[src/rtl/mlp_pkg.sv]
// Shared definitions for the MLP layer datapath: address widths, sequencer states and
// default layer dimensions.
package mlp_pkg;

  localparam int unsigned NEURON_ADDR_W = 12;
  localparam int unsigned WEIGHT_ADDR_W = 16;

  localparam int unsigned DEF_NUM_INPUTS   = 784;
  localparam int unsigned DEF_NUM_OUTPUTS  = 64;
  localparam int unsigned DEF_READ_LATENCY = 1;

  typedef enum logic [2:0] {
    StIdle,
    StClear,
    StAccum,
    StDrain,
    StWrite,
    StDone
  } state_e;

endpackage

[src/rtl/control_unit.sv]
// Layer sequencer: walks every (output, input) neuron pair, streaming memory addresses,
// clearing the MAC before each output neuron and strobing the result write.
module control_unit
  import mlp_pkg::*;
#(
  parameter int unsigned NUM_INPUTS   = DEF_NUM_INPUTS,
  parameter int unsigned NUM_OUTPUTS  = DEF_NUM_OUTPUTS,
  parameter int unsigned READ_LATENCY = DEF_READ_LATENCY
) (
  input  logic                     clk,
  input  logic                     reset,
  input  logic                     start,
  output logic [NEURON_ADDR_W-1:0] input_neuron_addr,
  output logic [NEURON_ADDR_W-1:0] output_neuron_addr,
  output logic [WEIGHT_ADDR_W-1:0] input_weight_addr,
  output logic                     reset_mult_acc,
  output logic                     write_neuron,
  output logic                     done
);

  localparam logic [NEURON_ADDR_W-1:0] LastIn    = NEURON_ADDR_W'(NUM_INPUTS - 1);
  localparam logic [NEURON_ADDR_W-1:0] LastOut   = NEURON_ADDR_W'(NUM_OUTPUTS - 1);
  localparam logic [1:0]               LastDrain = 2'(READ_LATENCY - 1);

  state_e     state;
  logic [1:0] drain_cnt;

  always_ff @(posedge clk) begin
    if (reset) begin
      state              <= StIdle;
      input_neuron_addr  <= '0;
      output_neuron_addr <= '0;
      input_weight_addr  <= '0;
      drain_cnt          <= '0;
      reset_mult_acc     <= 1'b1;
      write_neuron       <= 1'b0;
      done               <= 1'b0;
    end else begin
      write_neuron <= 1'b0;
      unique case (state)
        StIdle: begin
          reset_mult_acc <= 1'b1;
          if (start) begin
            state              <= StClear;
            input_neuron_addr  <= '0;
            output_neuron_addr <= '0;
            input_weight_addr  <= '0;
          end
        end
        StClear: begin
          state          <= StAccum;
          // First ACCUM cycle sees stale bus data whenever the memory has latency.
          reset_mult_acc <= (READ_LATENCY != 0);
        end
        StAccum: begin
          if (input_neuron_addr == LastIn) begin
            reset_mult_acc <= 1'b0;
            if (READ_LATENCY != 0) begin
              state     <= StDrain;
              drain_cnt <= '0;
            end else begin
              state        <= StWrite;
              write_neuron <= 1'b1;
            end
          end else begin
            input_neuron_addr <= input_neuron_addr + 1'b1;
            input_weight_addr <= input_weight_addr + 1'b1;
            reset_mult_acc    <= ((32'(input_neuron_addr) + 32'd1) < READ_LATENCY);
          end
        end
        StDrain: begin
          if (drain_cnt == LastDrain) begin
            state        <= StWrite;
            write_neuron <= 1'b1;
          end else begin
            drain_cnt <= drain_cnt + 1'b1;
          end
        end
        StWrite: begin
          reset_mult_acc <= 1'b1;
          if (output_neuron_addr == LastOut) begin
            state <= StDone;
            done  <= 1'b1;
          end else begin
            // Weight counter runs on, landing on (o+1)*NUM_INPUTS.
            state              <= StClear;
            output_neuron_addr <= output_neuron_addr + 1'b1;
            input_neuron_addr  <= '0;
            input_weight_addr  <= input_weight_addr + 1'b1;
          end
        end
        StDone: begin
          reset_mult_acc <= 1'b1;
          if (!start) begin
            state <= StIdle;
            done  <= 1'b0;
          end
        end
        default: begin
          state          <= StIdle;
          reset_mult_acc <= 1'b1;
          done           <= 1'b0;
        end
      endcase
    end
  end

endmodule

[config.mk]
export PLATFORM = ihp-sg13g2
export DESIGN_NAME = control_unit
export DESIGN_NICKNAME = d
export VERILOG_FILES = /design/src/rtl/mlp_pkg.sv /design/src/rtl/control_unit.sv
export SDC_FILE = /design/constraint.sdc
export NUM_CORES = 1
export LEC_CHECK = 0
export ABC_AREA = 1
export BUFFER_PORTS_ARGS = -buffer_cell sg13g2_buf_4
export CORE_ASPECT_RATIO = 1.5
export CORE_MARGIN = 20
export CORE_UTILIZATION = 56
export CTS_CLUSTER_DIAMETER = 120
export DETAILED_ROUTE_END_ITERATION = 12
export GPL_ROUTABILITY_DRIVEN = 0
export GPL_TIMING_DRIVEN = 0
export PLACE_DENSITY = 0.81
export SYNTH_ARGS = -nofsm -noshare
export SYNTH_HDL_FRONTEND = slang
export SYNTH_SLANG_ARGS = --single-unit
[constraint.sdc]
create_clock -name clk -period 1.8 [get_ports clk]
set_input_delay 0.36 -clock clk [delete_from_list [all_inputs] [get_ports clk]]
set_output_delay 0.36 -clock clk [all_outputs]
set_load 0.05 [all_outputs]
# Word level (Yosys, flattened, before mapping)
# Index checks and enable logic that the tools add are counted.
# W data, S select, Z words.
# op_classes
n_addsub	5
multipliers	0
div	0
n_lt_le_gt_ge	1
eq_ne	15
shifts	0
n_mux	25
bitwise	2
n_reduce_logical	12
# op_table
op	count
$mux W12	4
$mux W16	3
$pmux W16 S3	1
$pmux W12 S3	1
$add A12 B1 Y12 const B	2
$pmux W12 S2	1
$pmux W3 S6	1
$add A16 B1 Y16 const B	1
$ne A2 B2 Y1 const B	8
$mux W3	5
$add A12 B1 Y13 const B	1
$lt A13 B1 Y1 const B	1
$eq A12 B10 Y1 const B	1
$eq A12 B6 Y1 const B	1
$reduce_and A3 Y1	3
$reduce_and A4 Y1	2
$eq A3 B2 Y1 const B	2
$eq A3 B3 Y1 const B	2
$mux W1	4
$mux W2	2
$pmux W2 S2	1
$reduce_bool A2 Y1	2
$reduce_or A4 Y1	1
$eq A3 B1 Y1 const B	1
8 further kinds	9
# word_totals
ff_bits	48
latchBits	0
ramBits	0
rom_bits	0
in_bits	3
out_inout_bits	43
wordCells	68
memories	0

# Depth between registers and ports, before layout
# Gate-level depths: netlist (run 1).
# logic_depth
depth_word	4
mapped_depth	13
mapped_depth_nobuf	13

# Least setup slack after synthesis (run 1)
# No wires, ideal clock.
# synth_path
kind	register -> register
start	reg input_neuron_addr[0]
end	reg input_neuron_addr[11]
setup_time_ps	123
arrival_time_ps	1451
required_time_ps	1677
slack_ps	227
path_stages_with_launch	14
path_buffers	0
period_less_slack_ps	1573
cell_sequence	dfrbpq_1 -> nand2_1 -> nor2_2 -> nand2_2 -> nor2_2 -> nand2_1 -> nor2_1 -> nand2_1 -> nor2b_1 -> nand2_1 -> nor2_1 -> o21ai_1 -> nor2_1 -> nor3_1
# synth_via
elab_chain_cells	3
word_cells_on_any_way	6
classes_between	add/sub: 1; eq/ne: 2; mux: 2; reduce/logical: 1
# synth_rtl
item	line_no	text
start: declaration	control_unit.sv:13	output logic [NEURON_ADDR_W-1:0] input_neuron_addr,
start signal: assignment	control_unit.sv:66	input_neuron_addr <= input_neuron_addr + 1'b1;
$add A12 B1 Y12 / $eq A12 B10 Y1 (equally long branches)	control_unit.sv:66, control_unit.sv:56	
$mux W12 / $ne A2 B2 Y1 (equally long branches)	n/a	
$pmux W12 S3 / $reduce_and A4 Y1 (equally long branches)	n/a	
# Several ways; a longest one is shown, not always the timed one. The select of a mux whose other input is x is not followed.
# A chain may end at the register's enable or synchronous reset.

# Final worst setup path (run 1)
# layout_path
start	reg output_neuron_addr[1]
end	reg input_weight_addr[7]
# layout_via
elab_chain_cells	3
# layout_rtl
item	line_no	text
start: declaration	control_unit.sv:14	output logic [NEURON_ADDR_W-1:0] output_neuron_addr,
start signal: assignment	control_unit.sv:87	output_neuron_addr <= output_neuron_addr + 1'b1;
$eq A12 B6 Y1	control_unit.sv:81	if (output_neuron_addr == LastOut) begin
$ne A2 B2 Y1 (no line)	n/a	
$reduce_and A4 Y1 (no line)	n/a	
end signal: assignment	control_unit.sv:67	input_weight_addr <= input_weight_addr + 1'b1;
end signal: assignment	control_unit.sv:89	input_weight_addr <= input_weight_addr + 1'b1;
end: declaration	control_unit.sv:15	output logic [WEIGHT_ADDR_W-1:0] input_weight_addr,
# No other way between the ends.

==> flow_metrics.env, run 1 <==
export IMPL_ys_ff_latch=48
export IMPL_ys_types=24
export IMPL_finalMaxSlewViolations=0
export IMPL_mostFrequentLayoutCell="buf_4"
export IMPL_area_growth_pct=28.45
export IMPL_min_path_type="flop to flop"
export IMPL_wl_per_cell_um=21.28
export IMPL_insertion_delay_ps=240
export IMPL_grt_pass1_vias=2180
export IMPL_die_x_um=113.3
export IMPL_h_tree_depth=3
export IMPL_grt_pass1_wl_mm=13.64
export IMPL_clock_fmax_ghz=0.5997
export IMPL_grt_max_degree=9
export IMPL_path_common_cell="buf_2"
export IMPL_vias=2373
export IMPL_firstDrtPassIters=4
export IMPL_overflow=0
export IMPL_tightest_slew_ps=286.0
export IMPL_cts_buffers=9
export IMPL_grt_usage_pct=7.503
export IMPL_drive_above_1_share_pct=19.10
export IMPL_synth_avg_cell_area_um2=14.76
export IMPL_maxCapViolations=0
export IMPL_io_buffers=44
export IMPL_die_h_um=150.0
export IMPL_postRouteAntennaNets=0
export IMPL_root_buffer="buf_4"
export IMPL_ir_drop_mv=3.792
export IMPL_finalSetupViolCount=0
export IMPL_crit_arrival_ps=1790
export IMPL_p_leak_nw=147.3
export IMPL_antenna_found_initial=0
export IMPL_synth_cells=306
export IMPL_startpoint_type="flop"
export IMPL_crit_path_end_kind="flop"
export IMPL_drv_fanout=0
export IMPL_cts_hold_buf=0
export IMPL_yosys_warnings=1
export IMPL_p_per_area_nw_per_um2=502.1
export IMPL_start_util_pct=58.48
export IMPL_slew_headroom_pct=88.60
export IMPL_critPathMaxStageDelay_ps=210
export IMPL_status="finished clean"
export IMPL_n_fill_cell=372
export IMPL_antenna_cells=0
export IMPL_placed_cell_area_um2=5561
export IMPL_final_core_util_pct=75.12
export IMPL_nets=429
export IMPL_dieArea_um2=17000
export IMPL_rows=28
export IMPL_syn_cell_area_um2=4516
export IMPL_first_iter_violations=148
export IMPL_cts_clk_slew_worst_paths_ps=50
export IMPL_tap_cells=0
export IMPL_cpMaxStageDelayCell="dfrbpq_1"
export IMPL_worstSetupPathType="flop to flop"
export IMPL_synth_seq_area_share_pct=52.07
export IMPL_routed_wl_mm=9.022
export IMPL_clock_path_buffers=2
export IMPL_layout_common_cells="54 x buf_4, 48 x tiehi, 47 x dfrbpq_1"
export IMPL_io_pins=46
export IMPL_core_um2=7722
export IMPL_cts_num_sinks=48
export IMPL_post_route_min_period_ps=1668
export IMPL_cts_tree="built"
export IMPL_drc=0
export IMPL_dpl_hpwl_mm=7.140
export IMPL_critPathRequiredTime_ps=1920
export IMPL_fin_worst_skew_ps=5.662
export IMPL_finalCritPeriodShare_pct=92.64
export IMPL_crit_path_cell_trace="nand3_1 > nor2b_1 > inv_1 > nor3_2 > nand4_1 > nand3_1 > buf_2 > inv_2 > buf_2 > buf_2 > o21ai_1 > and3_1"
export IMPL_avgViaCountPerCell=5.597
export IMPL_final_area_um2=5801
export IMPL_cp_max_fo=8
export IMPL_finalHoldViolations=0
==> worst max-delay path: cells and delay by family (launching register included) <==
family	cells	cell delay (ps)
buffers and inverters	5	530
flip-flops	1	210
AND/OR/NAND/NOR	6	750
AO/OA/AOI/OAI	1	60
==> cell families after synthesis <==
family,count (synthesis),synth area share [%]
buffers and inverters,58,7.594
XOR/XNOR,1,0.3214
AND/OR/NAND/NOR,135,26.64
flip-flops,48,52.07
other,1,0.1607
AO/OA/AOI/OAI,63,13.22
==> state kept, by name, summed over array words and instances, names as in the netlist <==
signal,cells
input_weight_addr,16
input_neuron_addr,12
output_neuron_addr,12
state,3
drain_cnt,2
done,1
reset_mult_acc,1
write_neuron,1
==> layout make-up <==
| type | instances | area [um2] | area share [%] |
|---|---|---|---|
| sequential | 48 | 2353 | 40.57 |
| multi-input combinational | 199 | 1840 | 31.72 |
| timing repair buffer | 62 | 783.8 | 13.51 |
| tie | 48 | 348.4 | 6.006 |
| inverter | 48 | 266.7 | 4.598 |
| clock buffer | 9 | 130.6 | 2.252 |
| buffer | 10 | 78.02 | 1.345 |
==> power by group <==
group          internal [mW]  switching (mW)
combinational          0.274           0.641
clock                  0.184           0.225
sequential              1.54          0.0531
total                   1.99           0.919
==> layer usage <==
metal | vias up | GRT usage (%) | wire, um
Metal1 | 1249 | - | -
Metal2 | 1040 | 22.38 | 5272
Metal3 | 75 | 9.270 | 3296
Metal4 | 9 | 0.08628 | 369
Metal5 | - | 0 | 83
==> worst paths after layout <==
check | startpoint | to | slack (ps) | cells after the start
worst max-delay path | output_neuron_addr[1] | input_weight_addr[7] | 130 | 12
worst min-delay path | drain_cnt[0] | write_neuron | 270 | 1
worst max register to register | output_neuron_addr[1] | input_weight_addr[7] | 130 | 12
worst min register to register | drain_cnt[0] | write_neuron | 270 | 1
==> synthesized netlist by cell type <==
master    number  area, um2
inv_2          2      14.52
nor2b_2        1      12.70
nand2b_1       3      27.22
o21ai_1       19      172.4
nand2_1       26      188.7
nand4_1        7      76.20
nand3_1       10      90.72
xnor2_1        1      14.52
nor2_1        33      239.5
dfrbpq_1      48       2351
inv_1         46      250.4
tiehi          1      7.258
a21oi_1       38      344.7
buf_2          3      27.22
nor2b_1        6      54.43
nor2_2         2      21.77
buf_1          7      50.80
a221oi_1       4      58.06
nor3_2         5      81.65
and3_1         6      76.20
a22oi_1        2      21.70
nor3_1        32      290.3
nor4_1         1      10.89
nand2_2        3      32.66
==> repair_timing <==
action	in CTS	in global routing
pin swaps	0	6
setup buffers	0	9
resized for setup	1	9
hold endpoints to repair	0	0
setup endpoints to repair	1	24
==> through the flow <==
stage	setup WS (ps)	std cells	setup TNS (ps)	power [mW]	hold WS (ps)
final	132.4	424	0	2.912	274.4
after global routing	-42.22	424	-238.9	3.043	296.4
after CTS	7.786	415	0	2.890	274.1
after detailed placement	-3.098	406	-3.098	2.484	261.2
after global placement	108.6	397	0	2.422	262.3
after floorplan	226.5	353	0	2.189	252.6
Note: power is estimated with default switching activity, not from simulation.
==> run 2, diff against run 1 <==
--- a/config.mk
+++ b/config.mk
@@ -5,11 +5,11 @@
 export SDC_FILE = /design/constraint.sdc
 export NUM_CORES = 1
 export LEC_CHECK = 0
-export ABC_AREA = 1
+export ABC_AREA = 0
 export BUFFER_PORTS_ARGS = -buffer_cell sg13g2_buf_4
 export CORE_ASPECT_RATIO = 1.5
 export CORE_MARGIN = 20
-export CORE_UTILIZATION = 56
+export CORE_UTILIZATION = 57
 export CTS_CLUSTER_DIAMETER = 120
 export DETAILED_ROUTE_END_ITERATION = 12
 export GPL_ROUTABILITY_DRIVEN = 0
==> flow_metrics.env, run 2 <==
export IMPL_status="finished clean"
export IMPL_cts_buffers=9
export IMPL_finalSetupViolCount=0
export IMPL_ys_types=32
export IMPL_mostFrequentLayoutCell="buf_4"
export IMPL_grt_max_degree=9
export IMPL_drc=0
export IMPL_postCtsSetupBuffers=0
export IMPL_die_h_um=155.5
export IMPL_cp_startpoint="state[1]"
export IMPL_rsz0062_at_grt="no"
export IMPL_clock_path_buffers=2
export IMPL_vias=2722
export IMPL_grt_pass1_vias=2546
export IMPL_holdCritStartpoint="output_neuron_addr[3]"
export IMPL_postRouteAntennaNets=0
export IMPL_largest_register="input_weight_addr"
export IMPL_finalCritPeriodShare_pct=90.95
export IMPL_yosys_top_cells_area="dfrbpq_1 46%, a21oi_1 5.7%, nor3_1 4.1%, o21ai_1 4.1%, nor2_1 3.9%"
export IMPL_grt_usage_pct=8.132
export IMPL_ir_drop_mv=3.699
export IMPL_largest_reg_flops=16
export IMPL_p_per_area_nw_per_um2=332.6
export IMPL_layout_common_cells="58 x buf_4, 48 x dfrbpq_1, 48 x tiehi"
export IMPL_wl_metal4_um=617
export IMPL_antenna_cells=0
export IMPL_synth_avg_cell_area_um2=15.41
export IMPL_dieArea_um2=18190
export IMPL_dp_cells=436
export IMPL_multi_input_area_um2=2402
export IMPL_crit_arrival_ps=1740
export IMPL_area_growth_pct=24.77
export IMPL_use_metal2_pct=23.32
export IMPL_antenna_found_initial=0
export IMPL_ys_ff_latch=48
export IMPL_yosysMostFrequentCell="dfrbpq_1"
export IMPL_grt_pass1_wl_mm=16.78
export IMPL_wl_per_cell_um=23.02
export IMPL_drive_above_1_share_pct=15.40
export IMPL_cts_tree="built"
export IMPL_metal2Wirelength_mm=5.726
export IMPL_dr_wl_metal3_mm=3.969
export IMPL_finalMaxSlewViolations=0
export IMPL_overflow=0
export IMPL_worstSetupPathType="flop to flop"
export IMPL_synth_top_cell_by_area="dfrbpq_1"
export IMPL_maxCapViolations=0
export IMPL_startpoint_type="flop"
export IMPL_synth_common_cells="48 x dfrbpq_1, 32 x a21oi_1, 27 x nor2_1"
export IMPL_avgViaCountPerCell=6.076
export IMPL_nets=453
export IMPL_firstDrtPassIters=4
export IMPL_io_pins=46
export IMPL_rr_startpoint="state[1]"
export IMPL_drv_fanout=0
export IMPL_tightest_slew_ps=386.3
export IMPL_cts_hold_buf=0
export IMPL_top_usage_layer="Metal2"
export IMPL_slew_headroom_pct=84.59
export IMPL_fin_cells=448
export IMPL_synth_cells=329
export IMPL_tap_cells=0
export IMPL_yosys_area_top_type_share_pct=46.39
export IMPL_dpl_hpwl_mm=8.029
export IMPL_io_buffers=44
export IMPL_use_metal4_pct=0.2111
export IMPL_p_leak_nw=163.2
export IMPL_seq_area_um2=2351
export IMPL_cts_clk_slew_worst_paths_ps=50
export IMPL_start_util_pct=60.22
export IMPL_n_fill_cell=407
export IMPL_first_iter_violations=220
export IMPL_insertion_delay_ps=230
export IMPL_setup_tns_ps=0
export IMPL_cts_resized=0
export IMPL_yosys_warnings=1
export IMPL_cts_num_sinks=48
export IMPL_grtUsagemetal3_pct=10.79
export IMPL_critPathRequiredTime_ps=1900
export IMPL_clock_fmax_ghz=0.6108
export IMPL_routed_wl_mm=10.31
export IMPL_rows=29
export IMPL_syn_cell_area_um2=5069
export IMPL_synth_main_ff_cell="dfrbpq_1"
export IMPL_crit_path_end_kind="flop"
export IMPL_reg_top3="input_weight_addr x16, input_neuron_addr x12, output_neuron_addr x12"
export IMPL_cp_max_fo=8
export IMPL_die_x_um=117
export IMPL_finalHoldViolations=0
export IMPL_core_um2=8419
export IMPL_root_buffer="buf_4"
export IMPL_h_tree_depth=3
export IMPL_synth_seq_area_share_pct=46.39
export IMPL_min_path_type="flop to flop"
export IMPL_post_route_min_period_ps=1637
export IMPL_fin_worst_skew_ps=7.469
## run 2: cell count changes after synthesis, moves of 8 or more
cell and delta:
nor3_1 -9, and2_1 +8, nand2_1 -10, inv_1 -29, nand2b_1 +15, xor2_1 +10
## run 2: layout make-up
class	instances	area share, %
multi-input cells	243	37.98
flip-flops and latches	48	37.18
repair buffers	63	12.39
tie cells	48	5.508
plain buffers	20	3.414
clock buffers	9	2.065
inverters	17	1.463
## run 2: through the flow
| stage | power, mW | hold WS, ps | setup slack, ps | cell area [um2] | utilization (%) |
|---|---|---|---|---|---|
| after floorplan | 1.634 | 282.3 | 377.0 | 5411 | - |
| after global placement | 1.686 | 306.1 | 304.3 | 6049 | 71.85 |
| after detailed placement | 1.703 | 305.4 | 54.57 | 6165 | 73.23 |
| after CTS | 2.108 | 317.8 | 36.65 | 6296 | 74.78 |
| after global routing | 2.166 | 336.2 | 16.80 | 6325 | 75.13 |
| final | 2.103 | 314.6 | 162.8 | 6325 | 75.13 |
## run 2: critical path: stages (launching register included)
cell and delay [ps]:
dfrbpq_1 190, buf_4 90, buf_1 150, nand2b_2 130, a21o_1 140, buf_4 100, a221oi_1 90, buf_4 160
buf_8 80, buf_1 160, a21oi_1 110, nor3_1 110
## run 2: power by group
group / total (mW) / internal (mW) / switching (mW)
Combinational: 0.224 / 0.0772 / 0.146
Clock: 0.417 / 0.184 / 0.233
Sequential: 1.46 / 1.45 / 0.00981
## run 2: metal layers
metal	vias to the layer above	share of wire, %
Metal3	86	38
Metal1	1403	-
Metal5	-	0
Metal4	0	6.0
Metal2	1233	56
## run 2: final timing paths
path / depth (start not counted) / to / slack [ps]
max: 11 / input_weight_addr[5] / 160
min: 2 / output_neuron_addr[3] / 310
max reg2reg: 11 / input_weight_addr[5] / 160
min reg2reg: 2 / output_neuron_addr[3] / 310
## run 2: kinds of logic (layout without fill, tap and decap cells)
| family | Yosys count | count (layout) | synth area share, % |
|---|---|---|---|
| XOR/XNOR | 12 | 12 | 3.436 |
| AND/OR/NAND/NOR | 158 | 158 | 29.28 |
| buffers and inverters | 37 | 109 | 6.085 |
| flip-flops | 48 | 48 | 46.39 |
| other | 1 | 48 | 0.1432 |
| AO/OA/AOI/OAI | 73 | 73 | 14.67 |
